`src/rtl/xm_pkg.sv`:
```
// Shared definitions for the X-Makina instruction fetch path.
package xm_pkg;

  localparam int WORD = 16;
  localparam logic [WORD-1:0] RESET_VEC_DEF = 16'h0000;
  localparam logic [WORD-1:0] ALIGN_MASK = {{(WORD-1){1'b1}}, 1'b0};

  typedef enum logic [1:0] {
    F_IDLE    = 2'd0,
    F_REQ     = 2'd1,
    F_DISCARD = 2'd2
  } fetch_state_t;

  typedef struct packed {
    logic [WORD-1:0] inst;
    logic [WORD-1:0] pc;
  } fetch_entry_t;

  // Instructions are halfword aligned; bit 0 of any target is dropped.
  function automatic logic [WORD-1:0] align_half(input logic [WORD-1:0] adr);
    return adr & ALIGN_MASK;
  endfunction

endpackage

```
`src/rtl/xm_fetch_buf.sv`:
```
// Two-entry {inst, pc} FIFO; slot 0 is always the head so every output is a flop.
module xm_fetch_buf
  import xm_pkg::*;
(
  input  logic         clk,
  input  logic         rst,
  input  logic         push,
  input  logic         pop,
  input  logic         flush,
  input  fetch_entry_t wr_entry,
  output fetch_entry_t head,
  output logic         valid,
  output logic [1:0]   count
);

  fetch_entry_t slot_reg [2];
  logic [1:0]   count_reg;
  logic [1:0]   count_next;
  logic         valid_reg;
  logic         pop_eff;

  // A pop against an empty buffer is ignored.
  assign pop_eff = pop && (count_reg != 2'd0);

  always_comb begin
    count_next = count_reg;
    if (flush) begin
      count_next = 2'd0;
    end else if (push && !pop_eff) begin
      count_next = count_reg + 2'd1;
    end else if (!push && pop_eff) begin
      count_next = count_reg - 2'd1;
    end
  end

  always_ff @(posedge clk) begin
    if (rst) begin
      slot_reg[0] <= '0;
      slot_reg[1] <= '0;
      count_reg   <= 2'd0;
      valid_reg   <= 1'b0;
    end else begin
      count_reg <= count_next;
      valid_reg <= (count_next != 2'd0);
      if (!flush) begin
        assert (!(push && !pop_eff && count_reg == 2'd2));
        case ({push, pop_eff})
          2'b10: begin
            if (count_reg == 2'd0) slot_reg[0] <= wr_entry;
            else                   slot_reg[1] <= wr_entry;
          end
          2'b01: begin
            slot_reg[0] <= slot_reg[1];
          end
          2'b11: begin
            // Head leaves while a new word arrives: the new word lands behind
            // whatever survives the pop.
            if (count_reg == 2'd1) begin
              slot_reg[0] <= wr_entry;
            end else begin
              slot_reg[0] <= slot_reg[1];
              slot_reg[1] <= wr_entry;
            end
          end
          default: ;
        endcase
      end
    end
  end

  assign head  = slot_reg[0];
  assign valid = valid_reg;
  assign count = count_reg;

endmodule

```
`src/rtl/xm_inst_fetch.sv`:
```
// Instruction fetch unit: fetch FSM, fetch PC and memory request registers around a 2-deep buffer.
module xm_inst_fetch
  import xm_pkg::*;
#(
  parameter logic [WORD-1:0] RESET_VEC = RESET_VEC_DEF
) (
  input  logic            clk_i,
  input  logic            rst_i,
  output logic            memReq_o,
  output logic [WORD-1:0] memAdr_o,
  input  logic            memAck_i,
  input  logic [WORD-1:0] memData_i,
  input  logic            redirect_i,
  input  logic [WORD-1:0] redirectAdr_i,
  output logic            instValid_o,
  output logic [WORD-1:0] inst_o,
  output logic [WORD-1:0] instPc_o,
  input  logic            instReady_i
);

  fetch_state_t    state_reg;
  logic [WORD-1:0] fetch_pc_reg;
  logic [WORD-1:0] pc_next_seq;
  logic [WORD-1:0] target;
  logic            req_reg;
  logic [WORD-1:0] adr_reg;

  logic            buf_push;
  logic            buf_pop;
  logic            pop_eff;
  logic            buf_valid;
  logic [1:0]      buf_count;
  logic [1:0]      count_after;
  fetch_entry_t    buf_head;
  fetch_entry_t    wr_entry;

  assign pc_next_seq = fetch_pc_reg + WORD'(2);
  assign target      = align_half(redirectAdr_i);

  // Only a live read may fill the buffer; a redirect on the ack edge kills it.
  assign buf_push = (state_reg == F_REQ) && memAck_i && !redirect_i;
  assign buf_pop  = instReady_i && buf_valid;
  assign pop_eff  = buf_pop && (buf_count != 2'd0);
  assign wr_entry = '{inst: memData_i, pc: fetch_pc_reg};

  always_comb begin
    count_after = buf_count;
    if (buf_push && !pop_eff) begin
      count_after = buf_count + 2'd1;
    end else if (!buf_push && pop_eff) begin
      count_after = buf_count - 2'd1;
    end
  end

  xm_fetch_buf u_buf (
    .clk      (clk_i),
    .rst      (rst_i),
    .push     (buf_push),
    .pop      (buf_pop),
    .flush    (redirect_i),
    .wr_entry (wr_entry),
    .head     (buf_head),
    .valid    (buf_valid),
    .count    (buf_count)
  );

  always_ff @(posedge clk_i) begin
    if (rst_i) begin
      state_reg    <= F_IDLE;
      fetch_pc_reg <= RESET_VEC;
      req_reg      <= 1'b0;
      adr_reg      <= RESET_VEC;
    end else if (redirect_i) begin
      fetch_pc_reg <= target;
      case (state_reg)
        F_IDLE: begin
          state_reg <= F_REQ;
          req_reg   <= 1'b1;
          adr_reg   <= target;
        end
        F_REQ: begin
          if (memAck_i) begin
            state_reg <= F_REQ;
            adr_reg   <= target;
          end else begin
            // The old read must still complete at its original address.
            state_reg <= F_DISCARD;
          end
        end
        F_DISCARD: ;
        default: begin
          state_reg <= F_IDLE;
          req_reg   <= 1'b0;
        end
      endcase
    end else begin
      case (state_reg)
        F_IDLE: begin
          if (count_after < 2'd2) begin
            state_reg <= F_REQ;
            req_reg   <= 1'b1;
            adr_reg   <= fetch_pc_reg;
          end
        end
        F_REQ: begin
          if (memAck_i) begin
            fetch_pc_reg <= pc_next_seq;
            adr_reg      <= pc_next_seq;
            if (count_after < 2'd2) begin
              state_reg <= F_REQ;
              req_reg   <= 1'b1;
            end else begin
              state_reg <= F_IDLE;
              req_reg   <= 1'b0;
            end
          end
        end
        F_DISCARD: begin
          if (memAck_i) begin
            state_reg <= F_REQ;
            adr_reg   <= fetch_pc_reg;
          end
        end
        default: begin
          state_reg <= F_IDLE;
          req_reg   <= 1'b0;
        end
      endcase
    end
  end

  assign memReq_o    = req_reg;
  assign memAdr_o    = adr_reg;
  assign instValid_o = buf_valid;
  assign inst_o      = buf_head.inst;
  assign instPc_o    = buf_head.pc;

endmodule

```
`config.mk`:
```
export PLATFORM = ihp-sg13g2
export DESIGN_NAME = xm_inst_fetch
export DESIGN_NICKNAME = d
export VERILOG_FILES = /design/src/rtl/xm_pkg.sv /design/src/rtl/xm_fetch_buf.sv /design/src/rtl/xm_inst_fetch.sv
export SDC_FILE = /design/constraint.sdc
export NUM_CORES = 1
export LEC_CHECK = 0
export ABC_AREA = 1
export BUFFER_PORTS_ARGS = -buffer_cell sg13g2_buf_2
export CAP_MARGIN = 10
export CORE_ASPECT_RATIO = 1.5
export CORE_UTILIZATION = 35
export CTS_BUF_LIST = sg13g2_buf_4
export DETAILED_ROUTE_END_ITERATION = 16
export GPL_TIMING_DRIVEN = 1
export PLACE_DENSITY = 0.6
export SETUP_SLACK_MARGIN = 0.2
export SLEW_MARGIN = 30
export SYNTH_ARGS = -nofsm -noshare
export SYNTH_HDL_FRONTEND = slang
export SYNTH_SLANG_ARGS = --single-unit
```
`constraint.sdc`:
```
create_clock -name clk_i -period 1.6 [get_ports clk_i]
set_input_delay 0.32 -clock clk_i [delete_from_list [all_inputs] [get_ports clk_i]]
set_output_delay 0.32 -clock clk_i [all_outputs]
set_load 0.005 [all_outputs]
```
==> summary.md, run 1 <==
| Metric | Value |
|---|---|
| Status | complete, but fails checks |
| Failing checks | fanout limit |
| Final setup vio count | 0 |
| Residual DRC | 0 |
| # port buffers | 83 |
| RSZ-0062 raised after global routing | yes |
| Vias in the first global route | 4675 |
| Cell Area, Synth | 0.009184 sq mm |
| Worst-Margin Slew | 0.2517 ns |
| CTS root buf | buf_4 |
| Sequential element share of the synthesized area | 52.28% |
| Unique masters post-synth | 33 |
| Max cap viols | 0 |
| Startpoint Class | register |
| Routed len/inst | 20.72 microns |
| Fmax achieved | 0.6599 GHz |
| Syn_area_per_cell | 15.18 sq um |
| H-tree depth | 4 |
| Top-area cell type share of the netlist area | 52.28% |
| FP Rows | 52 |
| Total power draw | 5082 uW |
| Top cells by area, synth | dfrbpq_1, o21ai_1, buf_1, nand2_1, a21oi_1 |
| Cell taking the most area after synthesis | dfrbpq_1 |
| #FFs+latches synth | 98 |
| Final ANT Viol Nets | 0 |
| Worst setup path class | register to register |
| Leakage power | 0.9415 uW |
| Share of cells above drive strength 1 | 21.14% |
| TAP cells | 0 |
| Worst-path clk slew | 0.06 ns |
| Final hold vios | 0 |
| Most frequent cells in the layout | buf_2, tiehi, o21ai_1 |
| Total inserted antenna cells | 0 |
| Worst-Skew Late Latency | 0.30 ns |
| Max FO, Critical Path | 4 |
| Final cell count without fillers | 861 |
| Routed WL | 17.84 mm |
| Grt ovf | 0 |
| Setup_tns | 0 ns |
| Drt pass-1 iters | 4 |
| Max-fanout violation count | 1 |
| Area occupied by multi-input gates | 0.003495 sq mm |
| Crit. End Element | register |
| Die Wd | 167.3 microns |
| Worst Hold Class | primary input to register |
| Min Tclk post-route | 1.515 ns |
| Largest net degree at the start of global routing | 17 |
| Most common cell after layout, fill and taps aside | buf_2 |
| Critical Path AT | 1.70 ns |
| Initial Util | 35.40% |
| Area grow syn2layout | 27.30% |
| Hold slack | 0.1814 ns |
| CORE AREA | 0.02595 sq mm |
| VDD IR max | 6188 uV |
| Register area | 0.004812 sq mm |
| Slowest cell on the critical path | dfrbpq_2 |
| CTS Buf Count | 17 |
| Initial antenna violation count | 0 |
| Max FFs per register | 62 |
| DP Cell Count | 786 |
| Slowest cell delay on critical path | 0.20 ns |
| Buffers and inverters on the worst path | 2 |
| Final clock skew | 0.009270 ns |
| Global placer's final weighted congestion | 0.5051 |
| Drt initial violations | 216 |
| CP required | 1.79 ns |
| DP Worst Slack | -0.04136 ns |
| Cell count after synthesis | 605 |
| Final worst-path cycle share | 94.72% |
| Max Root-Sink Buffers | 2 |
| # IOs | 87 |
| Worst path cell trace | nand2_2, nor3_2, nand4_1, buf_2, nor3_2, nand3_1, buf_4, nor3_2, nand2_1, nand2_2, nand3_1, nand2_2, a21oi_2 |
| PD cells | 434.6 mW/mm^2 |
| First-pass GRT wire length | 28.93 mm |
| Fillers | 1602 |
| Die area | 0.03904 sq mm |
| Relative slew slack | 89.96% |
| Chip Height | 233.4 microns |
| CTS tree | done |
| Synthesis Warnings | 1 |
| Vias post-DR | 4540 |
| Clock sinks | 98 |
| Fin nets | 885 |
| Vias per inst | 5.273 |
| Pins over their slew limit | 0 |
| Detailed Place HPWL | 13.98 mm |
| Gr usage total | 6.414% |
| Final setup margin | 0.08454 ns |
| Critical path's top delay family | simple AND/OR/NAND/NOR gates |
-- path summary, 6_finish.rpt --
check	slack (ns)	cells after the start	from	end
setup / recovery	0.08	13	fetch_pc_reg[1]	memAdr_o[15]
hold / removal	0.18	2	rst_i	fetch_pc_reg[1]
setup reg to reg	0.08	13	fetch_pc_reg[1]	memAdr_o[15]
hold reg to reg	0.29	2	u_buf.slot_reg[0][4]	u_buf.slot_reg[0][4]
-- cell families after synthesis --
| kind of cell | after synthesis | synth area share [%] |
|---|---|---|
| buffers and inverters | 142 | 10.41 |
| and+or+nand+nor | 157 | 14.48 |
| xor gates and xnor gates | 9 | 1.423 |
| AOI/OAI and AO/OA | 197 | 21.24 |
| DFF | 98 | 52.28 |
| other | 2 | 0.1581 |
-- what timing repair did --
item,CTS,global route
gates resized for setup,21,22
setup endpoints to repair,76,70
hold endpoints to repair,0,0
pin swaps,12,24
hold buffers,0,0
setup buffers,27,16
-- synthesized netlist by cell type --
cell type	number
inv_4	2
nor4_1	1
tiehi	1
inv_2	1
or2_1	1
a221oi_1	13
xnor2_1	9
dfrbpq_1	98
buf_8	1
nand2b_1	11
buf_1	73
a21oi_2	3
a21o_1	3
nor2b_1	4
nor2_2	1
inv_1	61
nand2b_2	1
buf_4	1
a22oi_1	37
buf_2	3
nor2_1	18
nand4_1	1
o21ai_1	95
nand3_1	42
nor3_2	3
nor2b_2	1
nor3_1	2
tielo	1
nand2_2	5
nand2_1	61
a21oi_1	46
nand3b_1	1
and2_1	4
-- area by class of cell --
class | instances | share of cell area, %
clock buffer | 17 | 2.110
clock inverter | 15 | 0.6983
inverter | 64 | 3.212
multi-input combinational | 363 | 29.89
sequential | 98 | 41.15
tie | 100 | 6.207
timing repair buffer | 204 | 16.73
-- routing by layer --
metal   vias up  global-route usage [%]  wire length (microns)
Metal2     1969                   16.67                   9759
Metal4        0                 0.04671                    333
Metal3       68                   9.739                   7750
Metal1     2503                       -                      -
Metal5        -                       0                      0
-- stage by stage --
stage / utilization (%) / cell area, sq um
after global routing: 45.06 / 11690
after floorplan: - / 9932
after CTS: 44.15 / 11460
final: 45.06 / 11690
after global placement: 41.68 / 10810
after detailed placement: 41.68 / 10810
-- power breakdown --
part           total (uW)  switching (uW)  internal [uW]
combinational         592             334            258
clock                 982             564            417
sequential           3510            54.7           3450
total                5080             953           4130
Power figures use the tool's default switching activity.
==> run 2, diff against run 1 <==
--- a/config.mk
+++ b/config.mk
@@ -8,14 +8,16 @@
 export ABC_AREA = 1
 export BUFFER_PORTS_ARGS = -buffer_cell sg13g2_buf_2
 export CAP_MARGIN = 10
+export CELL_PAD_IN_SITES_DETAIL_PLACEMENT = 2
+export CELL_PAD_IN_SITES_GLOBAL_PLACEMENT = 2
 export CORE_ASPECT_RATIO = 1.5
-export CORE_UTILIZATION = 35
+export CORE_UTILIZATION = 34
 export CTS_BUF_LIST = sg13g2_buf_4
 export DETAILED_ROUTE_END_ITERATION = 16
 export GPL_TIMING_DRIVEN = 1
-export PLACE_DENSITY = 0.6
+export PLACE_DENSITY = 0.83
 export SETUP_SLACK_MARGIN = 0.2
-export SLEW_MARGIN = 30
+export SLEW_MARGIN = 20
 export SYNTH_ARGS = -nofsm -noshare
 export SYNTH_HDL_FRONTEND = slang
 export SYNTH_SLANG_ARGS = --single-unit
==> summary.md, run 2 (same netlist as run 1, synthesis figures left out) <==
| Metric | Value |
|---|---|
| Status | complete, but fails checks |
| Failing checks | fanout limit |
| Internal | 4144 uW (+0.37%) |
| Worst-Margin Slew | 0.2352 ns (-0.01645 ns) |
| Gr usage total | 7.359% (+0.95 points) |
| PD cells | 437.2 mW/mm^2 (+0.59%) |
| Worst setup path class | register to register |
| Area grow syn2layout | 28.66% |
| Detailed Place HPWL | 16.81 mm (+20%) |
| Crit. End Element | register |
| FP Rows | 52 (unchanged) |
| CTS tree | done |
| Max cap viols | 0 (unchanged) |
| CP required | 1.79 ns (about the same) |
| # port buffers | 83 (unchanged) |
| # hold bufs at CTS | 0 (unchanged) |
| # IOs | 87 (unchanged) |
| Slowest cell on the critical path | dfrbpq_2 |
| Total power draw | 5166 uW (+1.7%) |
| Global placer's final weighted congestion | 0.5137 (+1.7%) |
| Slowest cell delay on critical path | 0.20 ns (about the same) |
| Critical Path AT | 1.71 ns (about the same) |
| Net Sw Frac | 19.78% (+1.0 points) |
| Share of cells above drive strength 1 | 21.55% (+0.41 points) |
| Routed WL | 22.27 mm (+25%) |
| Residual DRC | 0 (unchanged) |
| Largest net degree at the start of global routing | 17 (unchanged) |
| H-tree depth | 4 (unchanged) |
| Worst Hold Class | primary input to register |
| Fillers | 1772 (+11%) |
| Vias in the first global route | 5125 (+9.6%) |
| Fin nets | 878 (-0.79%) |
| Buffers and inverters on the worst path | 1 (-1) |
| Max Root-Sink Buffers | 2 (unchanged) |
| Final setup vio count | 0 (unchanged) |
| First-pass GRT wire length | 34.02 mm (+18%) |
| Routed len/inst | 26.08 microns (+26%) |
| Final hold vios | 0 (unchanged) |
| Die area | 0.03998 sq mm (+2.4%) |
| Crit path launch | fetch_pc_reg[1] |
| Relative slew slack | 90.62% (+0.66 points) |
| Worst-path clk slew | 0.06 ns (about the same) |
| CTS root buf | buf_4 |
| Grt ovf | 0 (unchanged) |
| Placed Area | 0.01082 sq mm (about the same) |
| Min Tclk post-route | 1.528 ns (+0.01216 ns) |
| Finished Cell Area | 0.01182 sq mm (+1.1%) |
| Drt initial violations | 254 (+18%) |
| RSZ-0062 raised after global routing | yes |
| Power share of the sequential group | 67.9% (-1.1 points) |
| DP Cell Count | 791 (+0.64%) |
| VDD IR max | 10410 uV (+68%) |
| Max-fanout violation count | 1 (unchanged) |
| Clk pwr share | 19.5% (+0.2 points) |
| CORE AREA | 0.02632 sq mm (+1.5%) |
| Die Wd | 169.2 microns (+1.2%) |
| Logic pwr share | 12.6% (+0.9 points) |
| TAP cells | 0 (unchanged) |
| Final ANT Viol Nets | 0 (unchanged) |
| Sw Pwr | 1022 uW (+7.3%) |
| Vias per inst | 5.488 (+4.1%) |
| Critical path's top delay family | simple AND/OR/NAND/NOR gates |
| Vias post-DR | 4687 (+3.2%) |
| Final cell count without fillers | 854 (-0.81%) |
| Final clock skew | 0.01025 ns (+0.0009804 ns) |
| Chip Height | 236.3 microns (+1.2%) |
| Pins over their slew limit | 0 (unchanged) |
| Most common cell after layout, fill and taps aside | buf_2 |
| Initial Util | 34.89% (-0.51 points) |
| Leakage power | 0.9446 uW (+0.33%) |
| Drt pass-1 iters | 4 (unchanged) |
| Total inserted antenna cells | 0 (unchanged) |
| Final worst-path cycle share | 95.48% (+0.76 points) |
| Max FFs per register | 62 (unchanged) |
| Clock sinks | 98 (unchanged) |
| Startpoint Class | register |
| Most frequent cells in the layout | buf_2, tiehi, o21ai_1 |
| Max FO, Critical Path | 3 (-1) |
| CTS Buf Count | 17 (unchanged) |
| Worst path cell trace | nand2_2, nor3_2, nand4_1, nor3_2, nand3_1, buf_2, o21ai_1, nand2_2, a21o_1, a21oi_2 |
| Fmax achieved | 0.6546 GHz (-0.80%) |
| Setup_tns | 0 ns (unchanged) |
| Worst-Skew Late Latency | 0.31 ns (about the same) |
| Reg2Reg Launch Point | fetch_pc_reg[1] |
| Initial antenna violation count | 0 (unchanged) |
| Min-delay src | memData_i[14] |
## run 2: routing by layer
metal   up-vias  wire [microns]  global-route usage [%]
Metal4        0             283                       0
Metal1     2495               -                       -
Metal3       55            9067                   10.73
Metal5        -               0                       0
Metal2     2137           12920                   19.72
## run 2: power groups by stage
stage / registers, uW / clock network (uW) / logic (uW)
after global placement: 3550 / 0 / 514
after global routing: 3510 / 1150 / 722
final: 3510 / 1010 / 650
after CTS: 3510 / 1040 / 568
after floorplan: 3540 / 0 / 330
after detailed placement: 3560 / 0 / 543
## run 2: per-stage QoR
step,hold slack (ns),util [%],setup WS [ns]
after floorplan,0.2658,-,0.1090
after global placement,0.2772,41.09,0.002303
after detailed placement,0.2826,41.09,-0.07839
after CTS,0.1726,42.90,0.02651
after global routing,0.1595,44.89,-0.05272
final,0.1976,44.89,0.07238
## run 2: worst register-to-register path: stages (launching register included)
cell and delay, ns:
dfrbpq_2 0.20, nand2_2 0.08, nor3_2 0.10, nand4_1 0.19, nor3_2 0.16, nand3_1 0.15
buf_2 0.13, o21ai_1 0.13, nand2_2 0.09, a21o_1 0.13, a21oi_2 0.07
## run 2: path summary, 6_finish.rpt
| kind | depth (start not counted) | end | slack [ns] |
|---|---|---|---|
| worst max-delay path | 10 | memAdr_o[13] | 0.07 |
| worst max register to register | 10 | memAdr_o[13] | 0.07 |
| worst min-delay path | 3 | u_buf.slot_reg[0][62] | 0.20 |
| worst min register to register | 2 | u_buf.slot_reg[0][23] | 0.29 |
## run 2: layout make-up
| type | count | area [sq um] | area share [%] |
|---|---|---|---|
| repair buffers | 197 | 2065 | 17.47 |
| inverters | 64 | 372.0 | 3.148 |
| multi-input cells | 363 | 3514 | 29.74 |
| flip-flops and latches | 98 | 4812 | 40.72 |
| tie cells | 100 | 725.8 | 6.142 |
| clock inverters | 15 | 81.65 | 0.6909 |
| clock buffers | 17 | 246.8 | 2.088 |
## run 2: repair_timing
| item | CTS | global route |
|---|---|---|
| gates resized for setup | 13 | 49 |
| setup buffers | 13 | 18 |
| gates cloned | 0 | 0 |
| pin swaps | 11 | 38 |
| setup endpoints to repair | 70 | 77 |
==> run 3, diff against run 2 <==
--- a/config.mk
+++ b/config.mk
@@ -6,7 +6,7 @@
 export NUM_CORES = 1
 export LEC_CHECK = 0
 export ABC_AREA = 1
-export BUFFER_PORTS_ARGS = -buffer_cell sg13g2_buf_2
+export BUFFER_PORTS_ARGS = -buffer_cell sg13g2_buf_4
 export CAP_MARGIN = 10
 export CELL_PAD_IN_SITES_DETAIL_PLACEMENT = 2
 export CELL_PAD_IN_SITES_GLOBAL_PLACEMENT = 2
==> summary.md, run 3 (same netlist as run 1, synthesis figures left out) <==
| Metric | Value |
|---|---|
| Status | complete, but fails checks |
| Failing checks | fanout limit, setup timing |
| Initial Util | 34.89% (unchanged) |
| Largest net degree at the start of global routing | 17 (unchanged) |
| Global placer's final weighted congestion | 0.5045 (-1.8%) |
| Max-fanout violation count | 1 (unchanged) |
| Worst Hold Class | primary input to register |
| Worst-path clk slew | 0.06 ns (about the same) |
| RSZ-0062 raised after global routing | yes |
| CTS Buf Count | 17 (unchanged) |
| Final worst-path cycle share | 101.9% (+6.4 points) |
| Worst reg2reg path endpoint | memAdr_o[12] |
| Vias post-DR | 4798 (+2.4%) |
| Die Wd | 169.2 microns (unchanged) |
| Pins over their slew limit | 0 (unchanged) |
| Most frequent cells in the layout | buf_4, tiehi, o21ai_1 |
| Most common cell after layout, fill and taps aside | buf_4 |
| Min Tclk post-route | 1.630 ns (+0.1023 ns) |
| Placed Area | 0.01125 sq mm (+4.0%) |
| Worst-Skew Late Latency | 0.31 ns (about the same) |
| DP Worst Slack | -0.07544 ns (+0.002953 ns) |
| Gr usage total | 7.399% (+0.040 points) |
| Vias in the first global route | 5085 (-0.78%) |
| Final cell count without fillers | 867 (+1.5%) |
| DP Cell Count | 786 (-0.63%) |
| Drt pass-1 iters | 4 (unchanged) |
| Max FFs per register | 62 (unchanged) |
| FF-to-FF setup slack | -0.03 ns (-0.10 ns) |
| Die area | 0.03998 sq mm (unchanged) |
| Final setup margin | -0.02993 ns (-0.1023 ns) |
| CTS root buf | buf_4 |
| Worst path cell trace | nand2_2, nor3_2, nand4_1, nor3_2, nand3_1, buf_4, buf_1, buf_8, xnor2_1, nand2_1, nand3_1, a21oi_2 |
| VDD IR max | 8533 uV (-18%) |
| Crit. End Element | register |
| Startpoint Class | register |
| Min-delay src | memData_i[0] |
| # IOs | 87 (unchanged) |
| Total inserted antenna cells | 0 (unchanged) |
| Vias per inst | 5.534 (+0.83%) |
| Area grow syn2layout | 37.89% |
| Final hold vios | 0 (unchanged) |
| H-tree depth | 4 (unchanged) |
| Final ANT Viol Nets | 0 (unchanged) |
| Routed WL | 23.40 mm (+5.1%) |
| Max cap viols | 0 (unchanged) |
| Leakage power | 0.9137 uW (-3.3%) |
| Worst-Margin Slew | 0.2135 ns (-0.02170 ns) |
| Max Root-Sink Buffers | 2 (unchanged) |
| Detailed Place HPWL | 16.88 mm (+0.39%) |
| Reg2Reg Launch Point | fetch_pc_reg[2] |
| Fin nets | 891 (+1.5%) |
| FP Rows | 52 (unchanged) |
| Final setup vio count | 4 (+4) |
| Slowest cell on the critical path | dfrbpq_2 |
| Routed len/inst | 26.99 microns (+3.5%) |
| # port buffers | 83 (unchanged) |
| First-pass GRT wire length | 34.05 mm (about the same) |
| Grt ovf | 0 (unchanged) |
| Max FO, Critical Path | 3 (unchanged) |
| TAP cells | 0 (unchanged) |
| Initial antenna violation count | 0 (unchanged) |
| Hold Crit Depth | 3 (unchanged) |
| Hold path endpoint | u_buf.slot_reg[0][48] |
| Residual DRC | 0 (unchanged) |
| Final clock skew | 0.01244 ns (+0.002195 ns) |
| CTS tree | done |
| Chip Height | 236.3 microns (unchanged) |
| Slowest cell delay on critical path | 0.21 ns (about the same) |
| Critical Path AT | 1.81 ns (+0.10 ns) |
| Worst reg2reg path depth | 12 (+2) |
| PD cells | 417.4 mW/mm^2 (-4.5%) |
| CORE AREA | 0.02632 sq mm (unchanged) |
| Relative slew slack | 91.48% (+0.87 points) |
| Share of cells above drive strength 1 | 23.88% (+2.3 points) |
| Fmax achieved | 0.6135 GHz (-6.3%) |
| Clock sinks | 98 (unchanged) |
| Drt initial violations | 346 (+36%) |
| Worst setup path class | register to register |
| Util after Layout | 48.11% (+3.2 points) |
| Finished Cell Area | 0.01266 sq mm (+7.2%) |
| CP required | 1.78 ns (about the same) |
[run 3: cell types whose count changed in the layout (fill, tap and decap cells not counted), moves of 2 or more]
cell / previous run / this run
buf_8: 13 / 27
nor2_2: 4 / 6
inv_1: 74 / 71
inv_2: 1 / 4
buf_1: 77 / 74
buf_4: 19 / 105
buf_2: 99 / 14
nand2_2: 11 / 13
nor2_1: 15 / 13
nand2_1: 55 / 53
[run 3: worst max-delay path by stage]
| stage | cells past startpoint | start | slack (ns) | to |
|---|---|---|---|---|
| 3_3_place_gp | 9 | instReady_i | 0.009 | u_buf.slot_reg[0][16] |
| 3_5_place_dp | 9 | instReady_i | -0.08 | u_buf.slot_reg[0][16] |
| 2_1_floorplan | 10 | fetch_pc_reg[2] | 0.11 | fetch_pc_reg[14] |
| 5_1_grt | 11 | fetch_pc_reg[2] | -0.20 | memAdr_o[14] |
| 4_1_cts | 12 | fetch_pc_reg[2] | 0.1 | memAdr_o[15] |
| 6_report | 12 | fetch_pc_reg[2] | -0.03 | memAdr_o[12] |
[run 3: critical path, delay by kind of cell (launching register included)]
family                    cells  cell delay, ns
DFF                           1            0.21
xor gates and xnor gates      1            0.11
AOI/OAI and AO/OA             1            0.08
buffers and inverters         3            0.28
and+or+nand+nor               7            0.81
[run 3: cell type report]
class                           instances  area [sq um]
Multi-Input combinational cell        363          3524
Fill cell                            1716         13660
Clock buffer                           17         246.8
Timing Repair Buffer                  210          2896
Tie cell                              100         725.8
Sequential cell                        98          4814
Inverter                               64         377.4
Clock inverter                         15         81.65
[run 3: metal layers]
layer / global-route usage (%) / share of wire, % / wire (microns) / vias up
Metal3: 10.59 / 39 / 9061 / 48
Metal2: 20.07 / 60 / 14000 / 2229
Metal1: - / - / - / 2521
Metal4: 0 / 1.4 / 336 / 0
Metal5: 0 / 0 / 0 / -
[run 3: repair_timing]
action / 4_1_cts / 5_1_grt
setup endpoints to repair: 79 / 81
hold buffers: 0 / 0
setup buffers: 19 / 30
pin swaps: 14 / 35
gates resized for setup: 38 / 67
[run 3: power breakdown]
part,internal (uW),total (uW),switching [uW]
combinational,364,751,388
sequential,3450,3510,62.3
clock,418,1020,602
total,4230,5290,1050
[run 3: per-stage QoR]
step / setup TNS [ns] / hold slack (ns) / power [uW]
floorplan: 0 / 0.2658 / 3870
global placement: 0 / 0.2796 / 4114
detailed placement: -1.022 / 0.2866 / 4148
CTS: 0 / 0.1716 / 5202
global route: -1.956 / 0.1402 / 5487
finish: -0.08054 / 0.1884 / 5286
